[config.mk]
export PLATFORM = asap7
export DESIGN_NAME = mem_stage_lsu
export DESIGN_NICKNAME = d
export VERILOG_FILES = /design/src/rtl/cpu_mem_pkg.sv /design/src/rtl/lsu_be_decode.sv /design/src/rtl/mem_stage_lsu.sv
export SDC_FILE = /design/constraint.sdc
export NUM_CORES = 1
export LEC_CHECK = 0
export BUFFER_PORTS_ARGS = -buffer_cell BUFx2_ASAP7_75t_R
export CORE_MARGIN = 1.2
export CORE_UTILIZATION = 25
export CORNER = WC
export CTS_CLUSTER_SIZE = 28
export DETAILED_ROUTE_END_ITERATION = 16
export MAX_ROUTING_LAYER = M5
export PLACE_DENSITY_LB_ADDON = 0.2
export SLEW_MARGIN = 10
export SYNTH_ARGS = -nofsm -noshare
export SYNTH_HDL_FRONTEND = slang
export SYNTH_SLANG_ARGS = --single-unit
export TNS_END_PERCENT = 20
[constraint.sdc]
# times in ps, capacitances in fF
create_clock -name clk -period 885 [get_ports clk]
set_input_delay 132.75 -clock clk [delete_from_list [all_inputs] [get_ports clk]]
set_output_delay 132.75 -clock clk [all_outputs]
set_load 5 [all_outputs]
[src/rtl/cpu_mem_pkg.sv]
// Shared encodings for the MEM stage: memory op codes, exception codes, byte enables.
// No logic lives here; the LSU decode and the EX/MEM register both import it.
// Op codes are 4-bit so the EX stage can pass them through unchanged.
package cpu_mem_pkg;

  localparam int LSU_AW = 32;
  localparam int LSU_RW = 5;

  localparam logic [3:0] MEM_OP_NONE = 4'd0;
  localparam logic [3:0] MEM_OP_LB   = 4'd1;
  localparam logic [3:0] MEM_OP_LBU  = 4'd2;
  localparam logic [3:0] MEM_OP_LH   = 4'd3;
  localparam logic [3:0] MEM_OP_LHU  = 4'd4;
  localparam logic [3:0] MEM_OP_LW   = 4'd5;
  localparam logic [3:0] MEM_OP_SB   = 4'd6;
  localparam logic [3:0] MEM_OP_SH   = 4'd7;
  localparam logic [3:0] MEM_OP_SW   = 4'd8;

  localparam logic [4:0] EXC_NONE = 5'd0;
  localparam logic [4:0] EXC_ADEL = 5'd4;
  localparam logic [4:0] EXC_ADES = 5'd5;

  localparam logic [3:0] BE_NONE = 4'b0000;
  localparam logic [3:0] BE_B0   = 4'b0001;
  localparam logic [3:0] BE_B1   = 4'b0010;
  localparam logic [3:0] BE_B2   = 4'b0100;
  localparam logic [3:0] BE_B3   = 4'b1000;
  localparam logic [3:0] BE_H0   = 4'b0011;
  localparam logic [3:0] BE_H1   = 4'b1100;
  localparam logic [3:0] BE_W    = 4'b1111;

  typedef enum logic {
    LSU_RUN      = 1'b0,
    LSU_EXC_WAIT = 1'b1
  } lsu_state_e;

  // Contents of the EX/MEM pipeline register.
  typedef struct packed {
    logic              valid;
    logic [LSU_AW-1:0] pc;
    logic [LSU_AW-1:0] addr;
    logic [LSU_AW-1:0] wdata;
    logic [3:0]        op;
    logic              reg_write;
    logic [LSU_RW-1:0] rd;
  } exmem_t;

endpackage

[src/rtl/lsu_be_decode.sv]
// Decodes a memory op and the low address bits into DM byte enables, sign and alignment.
// Latency: purely combinational, zero cycles.
// Backpressure: none; the caller decides when the result is used.
module lsu_be_decode
  import cpu_mem_pkg::*;
(
  input  logic [3:0] op,
  input  logic [1:0] addr_lo,
  output logic [3:0] be,
  output logic       sign,
  output logic       aligned,
  output logic       is_load,
  output logic       is_store
);

  // Lane selection by access size; a misaligned or non-memory op drives no lanes.
  always_comb begin
    be       = BE_NONE;
    aligned  = 1'b1;
    is_load  = op inside {MEM_OP_LB, MEM_OP_LBU, MEM_OP_LH, MEM_OP_LHU, MEM_OP_LW};
    is_store = op inside {MEM_OP_SB, MEM_OP_SH, MEM_OP_SW};
    case (op)
      MEM_OP_LB, MEM_OP_LBU, MEM_OP_SB: begin
        case (addr_lo)
          2'd0:    be = BE_B0;
          2'd1:    be = BE_B1;
          2'd2:    be = BE_B2;
          default: be = BE_B3;
        endcase
      end
      MEM_OP_LH, MEM_OP_LHU, MEM_OP_SH: begin
        aligned = ~addr_lo[0];
        be      = addr_lo[0] ? BE_NONE : (addr_lo[1] ? BE_H1 : BE_H0);
      end
      MEM_OP_LW, MEM_OP_SW: begin
        aligned = (addr_lo == 2'd0);
        be      = (addr_lo == 2'd0) ? BE_W : BE_NONE;
      end
      default: be = BE_NONE;
    endcase
    // Only signed byte/half loads ask DM to sign-extend, and only when they actually access.
    sign = aligned & ((op == MEM_OP_LB) | (op == MEM_OP_LH));
  end

endmodule

[src/rtl/mem_stage_lsu.sv]
// EX/MEM register plus DM load/store control with address-error exception handshake to CP0.
// Latency: one register stage; DM controls are decoded from it with no added cycle.
// Backpressure: stall_i holds the register; a pending exception bubbles it until exc_ack_i.
module mem_stage_lsu
  import cpu_mem_pkg::*;
#(
  parameter int AW = 32,
  parameter int RW = 5
) (
  input  logic          clk,
  input  logic          rst,
  input  logic          stall_i,
  input  logic          flush_i,
  input  logic          ex_valid_i,
  input  logic [AW-1:0] ex_pc_i,
  input  logic [AW-1:0] ex_addr_i,
  input  logic [AW-1:0] ex_wdata_i,
  input  logic [3:0]    ex_mem_op_i,
  input  logic          ex_reg_write_i,
  input  logic [RW-1:0] ex_rd_i,
  input  logic          exc_ack_i,
  output logic [AW-1:0] dm_addr_o,
  output logic [AW-1:0] dm_wdata_o,
  output logic          dm_we_o,
  output logic [3:0]    dm_be_o,
  output logic          dm_sign_o,
  output logic          mem_valid_o,
  output logic [AW-1:0] mem_pc_o,
  output logic          mem_reg_write_o,
  output logic [RW-1:0] mem_rd_o,
  output logic          mem_is_load_o,
  output logic          exc_req_o,
  output logic [4:0]    exc_code_o,
  output logic [AW-1:0] exc_epc_o,
  output logic [AW-1:0] exc_badvaddr_o
);

  exmem_t     r;
  lsu_state_e state;
  logic       aligned, is_load, is_store, mis, run;

  lsu_be_decode u_dec (
    .op       (r.op),
    .addr_lo  (r.addr[1:0]),
    .be       (dm_be_o),
    .sign     (dm_sign_o),
    .aligned  (aligned),
    .is_load  (is_load),
    .is_store (is_store)
  );

  assign run = (state == LSU_RUN);
  assign mis = r.valid & (is_load | is_store) & ~aligned;

  assign dm_addr_o       = r.addr;
  assign dm_wdata_o      = r.wdata;
  assign dm_we_o         = r.valid & is_store & ~mis & run;
  assign mem_valid_o     = r.valid & ~mis & run;
  assign mem_reg_write_o = r.reg_write & ~mis & run;
  assign mem_is_load_o   = r.valid & is_load;
  assign mem_pc_o        = r.pc;
  assign mem_rd_o        = r.rd;

  // EX/MEM register: flush wins over stall; while an exception is pending, new work is bubbled.
  always_ff @(posedge clk or posedge rst) begin
    if (rst) begin
      r <= '0;
    end else if (flush_i || (!stall_i && !run)) begin
      r.valid     <= 1'b0;
      r.op        <= MEM_OP_NONE;
      r.reg_write <= 1'b0;
    end else if (!stall_i) begin
      r <= '{valid: ex_valid_i, pc: ex_pc_i, addr: ex_addr_i, wdata: ex_wdata_i,
             op: ex_mem_op_i, reg_write: ex_reg_write_i, rd: ex_rd_i};
    end
  end

  // Exception FSM: a misaligned access captures its context and waits for CP0 to acknowledge.
  always_ff @(posedge clk or posedge rst) begin
    if (rst) begin
      state          <= LSU_RUN;
      exc_req_o      <= 1'b0;
      exc_code_o     <= EXC_NONE;
      exc_epc_o      <= '0;
      exc_badvaddr_o <= '0;
    end else begin
      case (state)
        LSU_RUN: begin
          // A stalled fault is only taken once the stall releases.
          if (mis && !stall_i) begin
            state          <= LSU_EXC_WAIT;
            exc_req_o      <= 1'b1;
            exc_code_o     <= is_load ? EXC_ADEL : EXC_ADES;
            exc_epc_o      <= r.pc;
            exc_badvaddr_o <= r.addr;
          end
        end
        LSU_EXC_WAIT: begin
          if (exc_ack_i) begin
            state      <= LSU_RUN;
            exc_req_o  <= 1'b0;
            exc_code_o <= EXC_NONE;
          end
        end
        default: state <= LSU_RUN;
      endcase
    end
  end

endmodule

# ---- After elaboration in Yosys (flattened, before gate mapping)
# Index checks and enable logic that the tools add are counted.
dict set report word_totals {
  reg_bits 178
  input_bits 112
  out_inout_bits 180
  word_cells 76
}
dict set report op_classes {
  eq_ne 13
  mux 19
  bitwise 19
  n_reduce_logical 13
}
# cell n
set ops {}
lappend ops {{$mux W107} 1}
lappend ops {{$pmux W4 S3} 2}
lappend ops {{$eq A4 B3 Y1 const B} 4}
lappend ops {{$mux W5} 3}
lappend ops {{$mux W4} 3}
lappend ops {{$and A1 B1 Y1} 11}
lappend ops {{$pmux W5 S2} 1}
lappend ops {{$eq A4 B2 Y1 const B} 2}
lappend ops {{$mux W1} 6}
lappend ops {{$not A1 Y1} 6}
lappend ops {{$pmux W1 S2} 3}
lappend ops {{$reduce_and A2 Y1} 3}
lappend ops {{$reduce_or A3 Y1} 2}
lappend ops {{$reduce_bool A5 Y1} 1}
lappend ops {{$eq A4 B1 Y1 const B} 1}
lappend ops {{$eq A4 B4 Y1 const B} 1}
lappend ops {{$ne A2 B1 Y1 const B} 2}
lappend ops {{$reduce_bool A3 Y1} 1}
lappend ops {{$eq A2 B1 Y1 const B} 1}
lappend ops {{$eq A2 B2 Y1 const B} 1}
lappend ops {{$logic_and A1 B1 Y1} 2}
lappend ops {{$logic_not A2 Y1} 1}
lappend ops {{$ne A2 B2 Y1 const B} 1}
lappend ops {{$or A1 B1 Y1} 2}
lappend ops {{other kinds (3)} 3}

# ---- Depth between registers and ports, before layout
# Gate-level depths: netlist of run 1.
dict set report depth {
  depth_word 8
  depth_mapped 8
  ltp_nobuf 5
}

# ---- Hierarchy
# From an unflattened synthesis of run 1, not the netlist that was laid out.
dict set report hier_totals {
  cells_unflattened 907
  hier_area_um2 124.630
}
# module instances cells_per_inst area_each_um2 seq_area_each_um2
set by_module_without_submodules {}
lappend by_module_without_submodules {mem_stage_lsu 1 857 119.075 65.960}
lappend by_module_without_submodules {lsu_be_decode 1 50 5.555 0.000}

# ---- Worst setup path after synthesis of run 1
# Ideal clock, no wire load.
dict set report synth_path {
  path_type {flip-flop to output port}
  startpoint {register r[9] (netlist name)}
  endpoint {output port dm_we_o}
  arrival_time_ps 379.5
  t_required_ps 752.2
  setup_slack_ps 372.7
  path_stages_with_launch 6
  path_buffers 1
  path_cell_list {DFFASRHQNx1 -> BUFx2 -> AND3x1 -> AOI211x1 -> AND4x1 -> OA21x2}
}
dict set report synth_between {
  elab_chain_len 8
  elab_cells_between_ends 21
  cone_classes {eq/ne: 8; mux: 1; bitwise: 8; reduce/logical: 4}
}
# element line
set synth_lines {}
lappend synth_lines {{$eq A4 B1 Y1, or another cell as far along} lsu_be_decode.sv:20} ;# is_load = op inside {MEM_OP_LB, MEM_OP_LBU, MEM_OP_LH, MEM_OP_LHU, MEM_OP_LW};
lappend synth_lines {{$reduce_bool A5 Y1, or another cell as far along} lsu_be_decode.sv:20}
lappend synth_lines {{$or A1 B1 Y1 / $pmux W1 S2 (equally long branches)} {mem_stage_lsu.sv:53, lsu_be_decode.sv:22}}
lappend synth_lines {{$and A1 B1 Y1 / $not A1 Y1 (equally long branches)} mem_stage_lsu.sv:53} ;# assign mis = r.valid & (is_load | is_store) & ~aligned;
lappend synth_lines {{$and A1 B1 Y1} mem_stage_lsu.sv:53}
lappend synth_lines {{$not A1 Y1} mem_stage_lsu.sv:57} ;# assign dm_we_o = r.valid & is_store & ~mis & run;
lappend synth_lines {{$and A1 B1 Y1 (*) (2 in series)} mem_stage_lsu.sv:57}
lappend synth_lines {{to (decl)} mem_stage_lsu.sv:24} ;# output logic dm_we_o,
# Mark *: on every way between the ends. The rest lies on a longest branch, timed or not.

# ---- Final worst setup path of run 1
dict set report layout_path {
  startpoint {register r[7] (netlist name)}
  endpoint {output port dm_we_o}
}
dict set report layout_between {
  elab_chain_len 8
  elab_cells_between_ends 21
  cone_classes {eq/ne: 8; mux: 1; bitwise: 8; reduce/logical: 4}
}
# element line
set layout_lines {}
lappend layout_lines {{$eq A4 B1 Y1, or another cell as far along} lsu_be_decode.sv:20}
lappend layout_lines {{$reduce_bool A5 Y1, or another cell as far along} lsu_be_decode.sv:20}
lappend layout_lines {{$or A1 B1 Y1 / $pmux W1 S2 (equally long branches)} {mem_stage_lsu.sv:53, lsu_be_decode.sv:22}}
lappend layout_lines {{$and A1 B1 Y1 / $not A1 Y1 (equally long branches)} mem_stage_lsu.sv:53}
lappend layout_lines {{$and A1 B1 Y1} mem_stage_lsu.sv:53}
lappend layout_lines {{$not A1 Y1} mem_stage_lsu.sv:57}
lappend layout_lines {{$and A1 B1 Y1 (*) (2 in series)} mem_stage_lsu.sv:57}
# Marked as above.

==> results of run 1 <==
==> power by group <==
part / internal [mW] / switching [mW]
registers: 0.222 / 0.0255
logic: 0.0768 / 0.134
clock network: 0.127 / 0.0772
==> through the flow <==
step                area, um2  cells  setup WS (ps)  total power, mW
floorplan                 136   1092            348            0.419
global placement          149   1386            294            0.466
detailed placement        149   1386            286            0.466
CTS                       156   1417            195            0.673
global route              156   1417            171            0.690
finish                    156   1417            202            0.664
==> critical path, cell delays in order, from the launching register on <==
cell	delay [ps]
DFFASRHQNx1	149
NAND3x1	63
NOR2x1	42
AOI211x1	41
AND4x1	56
OA21x2	37
BUFx2	42
==> worst paths after layout <==
| check | start | endpoint | slack [ps] | depth (start not counted) |
|---|---|---|---|---|
| worst max register to register | r[9] | exc_code_o[2] | 280 | 6 |
| worst min register to register | exc_badvaddr_o[27] | exc_badvaddr_o[27] | 83 | 1 |
| worst max-delay path | r[7] | dm_we_o | 202 | 6 |
| min in group asynchronous | rst | exc_epc_o[4] | 54 | 2 |
| max in group asynchronous | rst | exc_epc_o[11] | 621 | 3 |
| worst min-delay path | exc_ack_i | state | 34 | 2 |
==> metal layers <==
metal	routed length [um]	global-route usage (%)	share of wire, %	up-vias
M1	-	-	-	3251
M2	1360	14.6	42	4925
M3	1370	10.9	42	478
M4	354	3.93	11	180
M5	188	2.61	5.8	0
M6	0	-	0	0
M7	0	-	0	-
==> Yosys cell counts <==
master	number
AND2x2	6
AND2x4	1
AND3x1	10
AND4x1	5
AND5x1	1
AO21x1	9
AO22x1	1
AO32x1	8
AOI211x1	1
AOI21x1	65
BUFx12f	6
BUFx2	157
BUFx6f	7
DFFASRHQNx1	174
INVx1	174
INVx2	3
INVx3	1
NAND2x1	1
NAND3x1	1
NOR2x1	5
OA211x2	69
OA21x2	103
OA31x2	1
OAI21x1	1
OR2x2	102
OR3x1	3
TIEHIx1	1
TIELOx1	1
==> kinds of logic (layout without fill, tap and decap cells) <==
kind of cell	after synthesis	in the layout	synth area share, %
other	2	177	0.0681
and+or+nand+nor	135	135	9.37
DFF	174	174	51.3
buffers and inverters	348	507	17.0
AOI/OAI and AO/OA	258	258	22.2
==> cell type report <==
| type | count | share of cell area (%) |
|---|---|---|
| Tap cell | 166 | 3.10 |
| Inverter | 178 | 5.08 |
| Clock buffer | 24 | 4.23 |
| Tie cell | 177 | 4.95 |
| Clock inverter | 7 | 0.373 |
| Timing Repair Buffer | 298 | 14.1 |
| Multi-Input combinational cell | 393 | 25.9 |
| Sequential cell | 174 | 42.2 |
==> registers in the layout, indices dropped and copies added (netlist names) <==
name            flops
dm_addr_o          32
dm_wdata_o         32
exc_badvaddr_o     32
exc_code_o          2
exc_epc_o          32
mem_pc_o           32
mem_rd_o            5
r                   6
state               1
==> run metrics, run 1 <==
# nets final=approximately 1400; Rel. slew slack=roughly a fifth; Mapped Area=between 100 and 150 um2; fin crit share=between 70% and 80%; final setup vio count=0; Setup TNS Final=0 ps; clock slew at reported path FFs=roughly 20 ps; First-pass DRT Iterations=3; DIE AREA=around 630 um2; Pwr Density=~4200 nW/um2; Syn Area/Cell=about 0.14 um2; Fin Clk Skew=between 10 and 15 ps; routability congestion estimate from global placement=between 0.5 and 0.6; vias in the first global route=8237; MaxCap Viol Count=0; Initial Util=between 20 and 30%; Die X=roughly 25 um; setup bufs post-CTS=0; DRT Wirelength=around 3.3 mm; Sink Count=approximately 170; most frequent cells in the layout=290 x BUFx2, 174 x DFFASRHQNx1, 174 x TIEHIx1; final core occ=a little under a third; largest net degree at the start of global routing=69; IO buf count=about 290; RSZ-0062 raised after global routing=no; commonest non-fill, non-tap cell in the layout=BUFx2; FMAX=~1500 MHz; sequential share of the synthesized area=approximately half; Tightest Pin Transition=253 ps; leakage=around 1600 nW; post-synth cell types=28; Synth Register Bits=approximately 170; CTS Buffer Depth=2; Startpoint Class=flip-flop; Layout area overhead=21.7%; first-pass GRT wire length=around 4.9 mm; share of layout cells above drive strength 1=49.4%; final hold violations=0; worst path required time=around 750 ps; total congestion overflow=0; CP Capture Type=output pin; DR DRC count=0; CTS buffer count=17; crit path max fanout=14; Vert. Die Dim=approximately 25 um; multi-input logic area=between 40 and 50 um2; status=finished clean; dominant cell type by area after synthesis=DFFASRHQNx1; post-route minimum period=683 ps; Vias/cell=6.23; Arr. time, crit path=551 ps; Iter 0 DRT Violations=147; hold_buf cts=0; ANT cells=0; Reg area=approximately 66 um2; Tot GR Track Use=between 8 and 9%; antenna viol nets, final=0; Hold Path Class=in2reg; Via Count=8834; critical path class=reg2out; top cell type's share of synthesized area=51.3%; Core Rows=83; Fill cells=~2500; synth top area cells=DFFASRHQNx1 51%, BUFx2 8.9%, OA21x2 8.2%; CTS tree=built; wire per inst=2.31 um; Cells after Synth=917; warnings from Yosys=1; Clk Latency, worst-skew pair=between 100 and 150 ps; I/O pin count=292; DP HPWL=about 2.3 mm; Core Region=between 500 and 600 um2; worst vdd ir=approximately 1.5 mV; Hold WS=34.0 ps; # resized after CTS=0; Root Driver=BUFx8; H-Tree Depth=4; Slew Viols, Final=0
Note: power is estimated with default switching activity, not from simulation.
==> run 2, diff against run 1 <==
Settings changed: ABC_AREA from default to 1.
Clock period 885 ps to 580 ps, I/O delays scaled along.
==> run metrics, run 2 <==
status=complete, but fails checks; failing checks=setup timing; # nets final=around 1500; Iter 0 DRT Violations=179; Cells after Synth=900; Rel. slew slack=39.2%; worst path required time=493 ps; share of layout cells above drive strength 1=35.8%; final hold violations=0; ANT cells=0; total congestion overflow=0; post-route setup slack=-20.3 ps; Core Rows=82; commonest cells in the netlist=175 x INVx1, 174 x DFFASRHQNx1, 140 x BUFx2; Fin Clk Skew=between 20 and 30 ps; largest net degree at the start of global routing=65; top cell type's share of synthesized area=a little over half; final core occ=33.6%; H-Tree Depth=4; DR DRC count=0; Vias/cell=5.80; Main synth FF type=DFFASRHQNx1; count leader, synth=INVx1; FMAX=1670 MHz; crit path max fanout=4; worst vdd ir=~2.3 mV; CTS Buffer Depth=2; Sink Count=around 170; vias in the first global route=about 8500; Arr. time, crit path=about 510 ps; Vert. Die Dim=roughly 25 um; CTS tree=built; First-pass DRT Iterations=3; Mapped Area=~130 um2; Fill cells=2389; DIE AREA=~610 um2; RSZ-0062 raised after global routing=yes; Pwr Density=about 6000 nW/um2; commonest non-fill, non-tap cell in the layout=BUFx2; Synth Register Bits=between 150 and 200; IO buf count=288; critical path class=reg2out; most frequent cells in the layout=421 x BUFx2, 174 x DFFASRHQNx1, 174 x TIEHIx1; Root Driver=BUFx8; routability congestion estimate from global placement=between 0.5 and 0.6; DRT Wirelength=3.10 mm; dpl cells=1400; Tot GR Track Use=around 8.1%; Post-Layout Cell Count=1559; warnings from Yosys=1; Tightest Pin Transition=roughly 190 ps; I/O pin count=just under 300; Reg area=between 60 and 70 um2; fin crit share=103%; sequential share of the synthesized area=between 50% and 60%; final setup vio count=7; Hold Path Class=in2async; Startpoint Class=flip-flop; clock slew at reported path FFs=between 20 and 25 ps; MaxCap Viol Count=0; antenna viol nets, final=0; post-route minimum period=600 ps; CP Capture Type=output pin; final instance area=between 150 and 200 um2; Die X=24.8 um; Clk Latency, worst-skew pair=between 100 and 150 ps; Core Region=a little under 500 um2; Via Count=roughly 9000; multi-input logic area=38.6 um2; Layout area overhead=32.6%; dominant cell type by area after synthesis=DFFASRHQNx1; Syn Area/Cell=roughly 0.14 um2; leakage=about 1600 nW; wire per inst=between 1.5 and 2 um; CTS buffer count=17; DP HPWL=2.33 mm; post-synth cell types=27; Placed Instance Area=approximately 150 um2; synth top area cells=DFFASRHQNx1 53%, OAI21x1 12%, BUFx2 8.2%; Initial Util=between 20% and 30%; Synth async-reset ratio=between 90% and 100%; first-pass GRT wire length=4.74 mm; Slew Viols, Final=0
-- run 2: per-layer routing --
layer	routed length [um]	GRT usage, %
M7	0	-
M6	0	-
M5	163	2.72
M4	309	3.45
M3	1350	10.9
M2	1280	13.9
-- run 2: area by class of cell --
type / count / area share [%]
Clock buffer: 22 / 3.70
Clock inverter: 10 / 0.685
Sequential cell: 174 / 39.7
Multi-Input combinational cell: 386 / 23.3
Tap cell: 164 / 2.88
Inverter: 181 / 4.90
Timing Repair Buffer: 445 / 20.2
Tie cell: 177 / 4.66
-- run 2: kinds of logic (layout without fill, tap and decap cells) --
| family | Yosys count | count (layout) | share of synthesized area (%) |
|---|---|---|---|
| buffers and inverters | 338 | 658 | 16.4 |
| and+or+nand+nor | 135 | 135 | 9.94 |
| DFF | 174 | 174 | 52.7 |
| AOI/OAI and AO/OA | 251 | 251 | 20.9 |
| other | 2 | 177 | 0.0699 |
-- run 2: path summary, 6_finish.rpt --
| kind | from | end | slack (ps) | depth (start not counted) |
|---|---|---|---|---|
| max | r[9] | mem_reg_write_o | -20 | 8 |
| min | rst | dm_addr_o[25] | 3 | 2 |
| max reg2reg | r[7] | exc_badvaddr_o[14] | 50 | 10 |
| min reg2reg | mem_pc_o[10] | exc_epc_o[10] | 80 | 1 |
| max in group asynchronous | rst | dm_addr_o[3] | 390 | 3 |
| min in group clk | ex_mem_op_i[2] | r[8] | 10 | 3 |
-- run 2: critical path: stages (launching register included) --
cell	delay, ps
DFFASRHQNx1	111
BUFx3	43
BUFx2	30
NAND3x1	18
NAND2x1	25
AOI21x1	25
NAND3x1	41
AND3x1	49
BUFx3	38
-- run 2: timing repair --
item                       4_1_cts  5_1_grt
resized for setup                8        2
hold buffers                   108       11
setup endpoints to repair        6        8
pin swaps                        5        1
setup buffers                    7        1
hold endpoints to repair       108       16
-- run 2: stage by stage --
stage               TNS (ps)  setup slack [ps]  hold WS [ps]  total power [mW]
floorplan                  0              88.9          79.5             0.597
global placement           0              84.0          90.5             0.668
detailed placement         0              78.6          90.1             0.669
CTS                    -62.3             -17.9         0.808             0.991
global route            -297             -48.9        0.0751              1.02
finish                  -100             -20.3          2.81             0.979
-- run 2: where the power goes --
group          leakage [nW]  switching, mW  total [mW]  internal (mW)
registers               381         0.0341       0.325          0.290
logic                  1100          0.222       0.347          0.124
clock network           148          0.122       0.307          0.185
total                  1630          0.378       0.979          0.600
==> run 3, diff against run 2 <==
Settings changed: CORE_MARGIN 1.2 to default, PLACE_DENSITY from default to 0.55, PLACE_DENSITY_LB_ADDON 0.2 to default.
==> run metrics, run 3 (same netlist as run 2, synthesis figures left out) <==
CP Capture Type=output pin; Worst path slowest cell=DFFASRHQNx1; Core Rows=82; crit path max fanout=4; clock slew at reported path FFs=roughly 20 ps; largest net degree at the start of global routing=65; commonest non-fill, non-tap cell in the layout=BUFx2; first-pass GRT wire length=roughly 4.6 mm; final setup vio count=3; CTS buffer count=17; share of layout cells above drive strength 1=a little over a third; Startpoint Class=flip-flop; DR DRC count=0; vias in the first global route=around 8800; Initial Util=between 20% and 30%; crit-path max cell delay=roughly 120 ps; Hold Path Class=in2async; status=complete, but fails checks; leakage=approximately 1600 nW; DR WL M3=between 1 and 1.5 mm; critical path cell sequence=BUFx6f > AND3x4 > NOR2x1 > NAND2x2 > NAND3x1 > AND3x1 > BUFx3; Core Region=a little under 500 um2; I/O pin count=between 200 and 300; Layout area overhead=31.7%; Tot GR Track Use=under 10%; most frequent cells in the layout=405 x BUFx2, 174 x DFFASRHQNx1, 174 x TIEHIx1; Vias/cell=a little under 6; ANT cells=0; routability congestion estimate from global placement=0.606; Sink Count=174; antenna viol nets, final=0; Fin Clk Skew=19.5 ps; H-Tree Depth=4; total congestion overflow=0; Die X=between 20 and 25 um; RSZ-0062 raised after global routing=yes; Vert. Die Dim=roughly 24 um; MaxCap Viol Count=0; worst path required time=between 400 and 500 ps; CTS Buffer Depth=2; DIE AREA=594 um2; Tightest Pin Transition=187 ps; M4 WL=about 300 um; Root Driver=BUFx8; CTS tree=built; Hold WS=a little over 10 ps; DRT Wirelength=2.96 mm; IO buf count=288; # nets final=around 1500; post-route setup slack=-7.14 ps; Arr. time, crit path=roughly 500 ps; post-route minimum period=approximately 600 ps; DP HPWL=2.21 mm; Clk Latency, worst-skew pair=approximately 130 ps; critical path class=reg2out; DP Worst Slack=between 80 and 90 ps; Fill cells=2362; worst vdd ir=around 2.6 mV; final hold violations=0; FMAX=roughly 1700 MHz; fin crit share=101%; Pwr Density=just under 6000 nW/um2; wire per inst=1.92 um; Rel. slew slack=approximately two fifths; Slew Viols, Final=0; First-pass DRT Iterations=3; failing checks=setup timing; M2 wire length=between 1 and 1.5 mm; Iter 0 DRT Violations=between 100 and 150; Via Count=approximately 8900
==> run 3: changes by cell type in the layout (fill, tap and decap cells not counted), sizes merged <==
cell,before,now
BUF,467,450
INV,190,189
CKINVDC,1,2
==> run 3: worst paths after layout <==
check	from	to	slack, ps	cells past startpoint
max	r[9]	mem_reg_write_o	-7	7
min	rst	exc_badvaddr_o[25]	10	2
max reg2reg	r[7]	exc_badvaddr_o[24]	74	10
min reg2reg	mem_pc_o[8]	exc_epc_o[8]	81	1
max in group asynchronous	rst	dm_addr_o[4]	408	3
min in group clk	exc_ack_i	state	15	3
==> run 3: cell type report <==
cell class              count  area [um2]  share of cell area [%]
flip-flops and latches    174        66.0                    40.0
multi-input cells         386        38.6                    23.4
repair buffers            429        32.3                    19.6
inverters                 181        8.14                    4.93
tie cells                 177        7.74                    4.70
clock buffers              21        5.96                    3.62
well taps                 164        4.78                    2.90
clock inverters            10        1.37                   0.831
==> run 3: power breakdown <==
group | switching [mW] | total (mW) | internal [mW] | leakage, nW
logic | 0.220 | 0.344 | 0.123 | 1080
clock network | 0.122 | 0.303 | 0.180 | 145
registers | 0.0342 | 0.325 | 0.290 | 381
total | 0.377 | 0.972 | 0.594 | 1610
==> run 3: what timing repair did <==
item / CTS / global route
hold buffers: 108 / 0
endpoints found under the setup margin: 6 / 6
setup buffers: 6 / 1
gates resized for setup: 7 / 4
endpoints found under the hold margin: 108 / 0
pin swaps: 7 / 3
==> run 3: metrics by stage <==
stage | TNS [ps] | power, mW | area (um2) | std cells | util (%)
CTS | -66.1 | 0.983 | 165 | 1541 | 33.4
detailed placement | 0 | 0.665 | 149 | 1396 | 30.2
floorplan | 0 | 0.597 | 133 | 1075 | -
global route | -135 | 1.01 | 165 | 1542 | 33.4
global placement | 0 | 0.664 | 149 | 1396 | 30.2
finish | -19.2 | 0.972 | 165 | 1542 | 33.4
==> run 3: per-layer routing <==
metal	global-route usage, %	vias to the layer above	part of all wire (%)
M1	-	3396	-
M2	13.6	4839	40
M3	11.5	501	45
M4	3.34	172	9.9
M5	2.36	0	5.4
M6	-	0	0
M7	-	-	0
==> run 3: worst max-delay path: cells and delay by family, from the launching register on <==
| family | cells | cell delay [ps] |
|---|---|---|
| flip-flops | 1 | 117 |
| buffers and inverters | 2 | 83 |
| AND/OR/NAND/NOR | 5 | 180 |
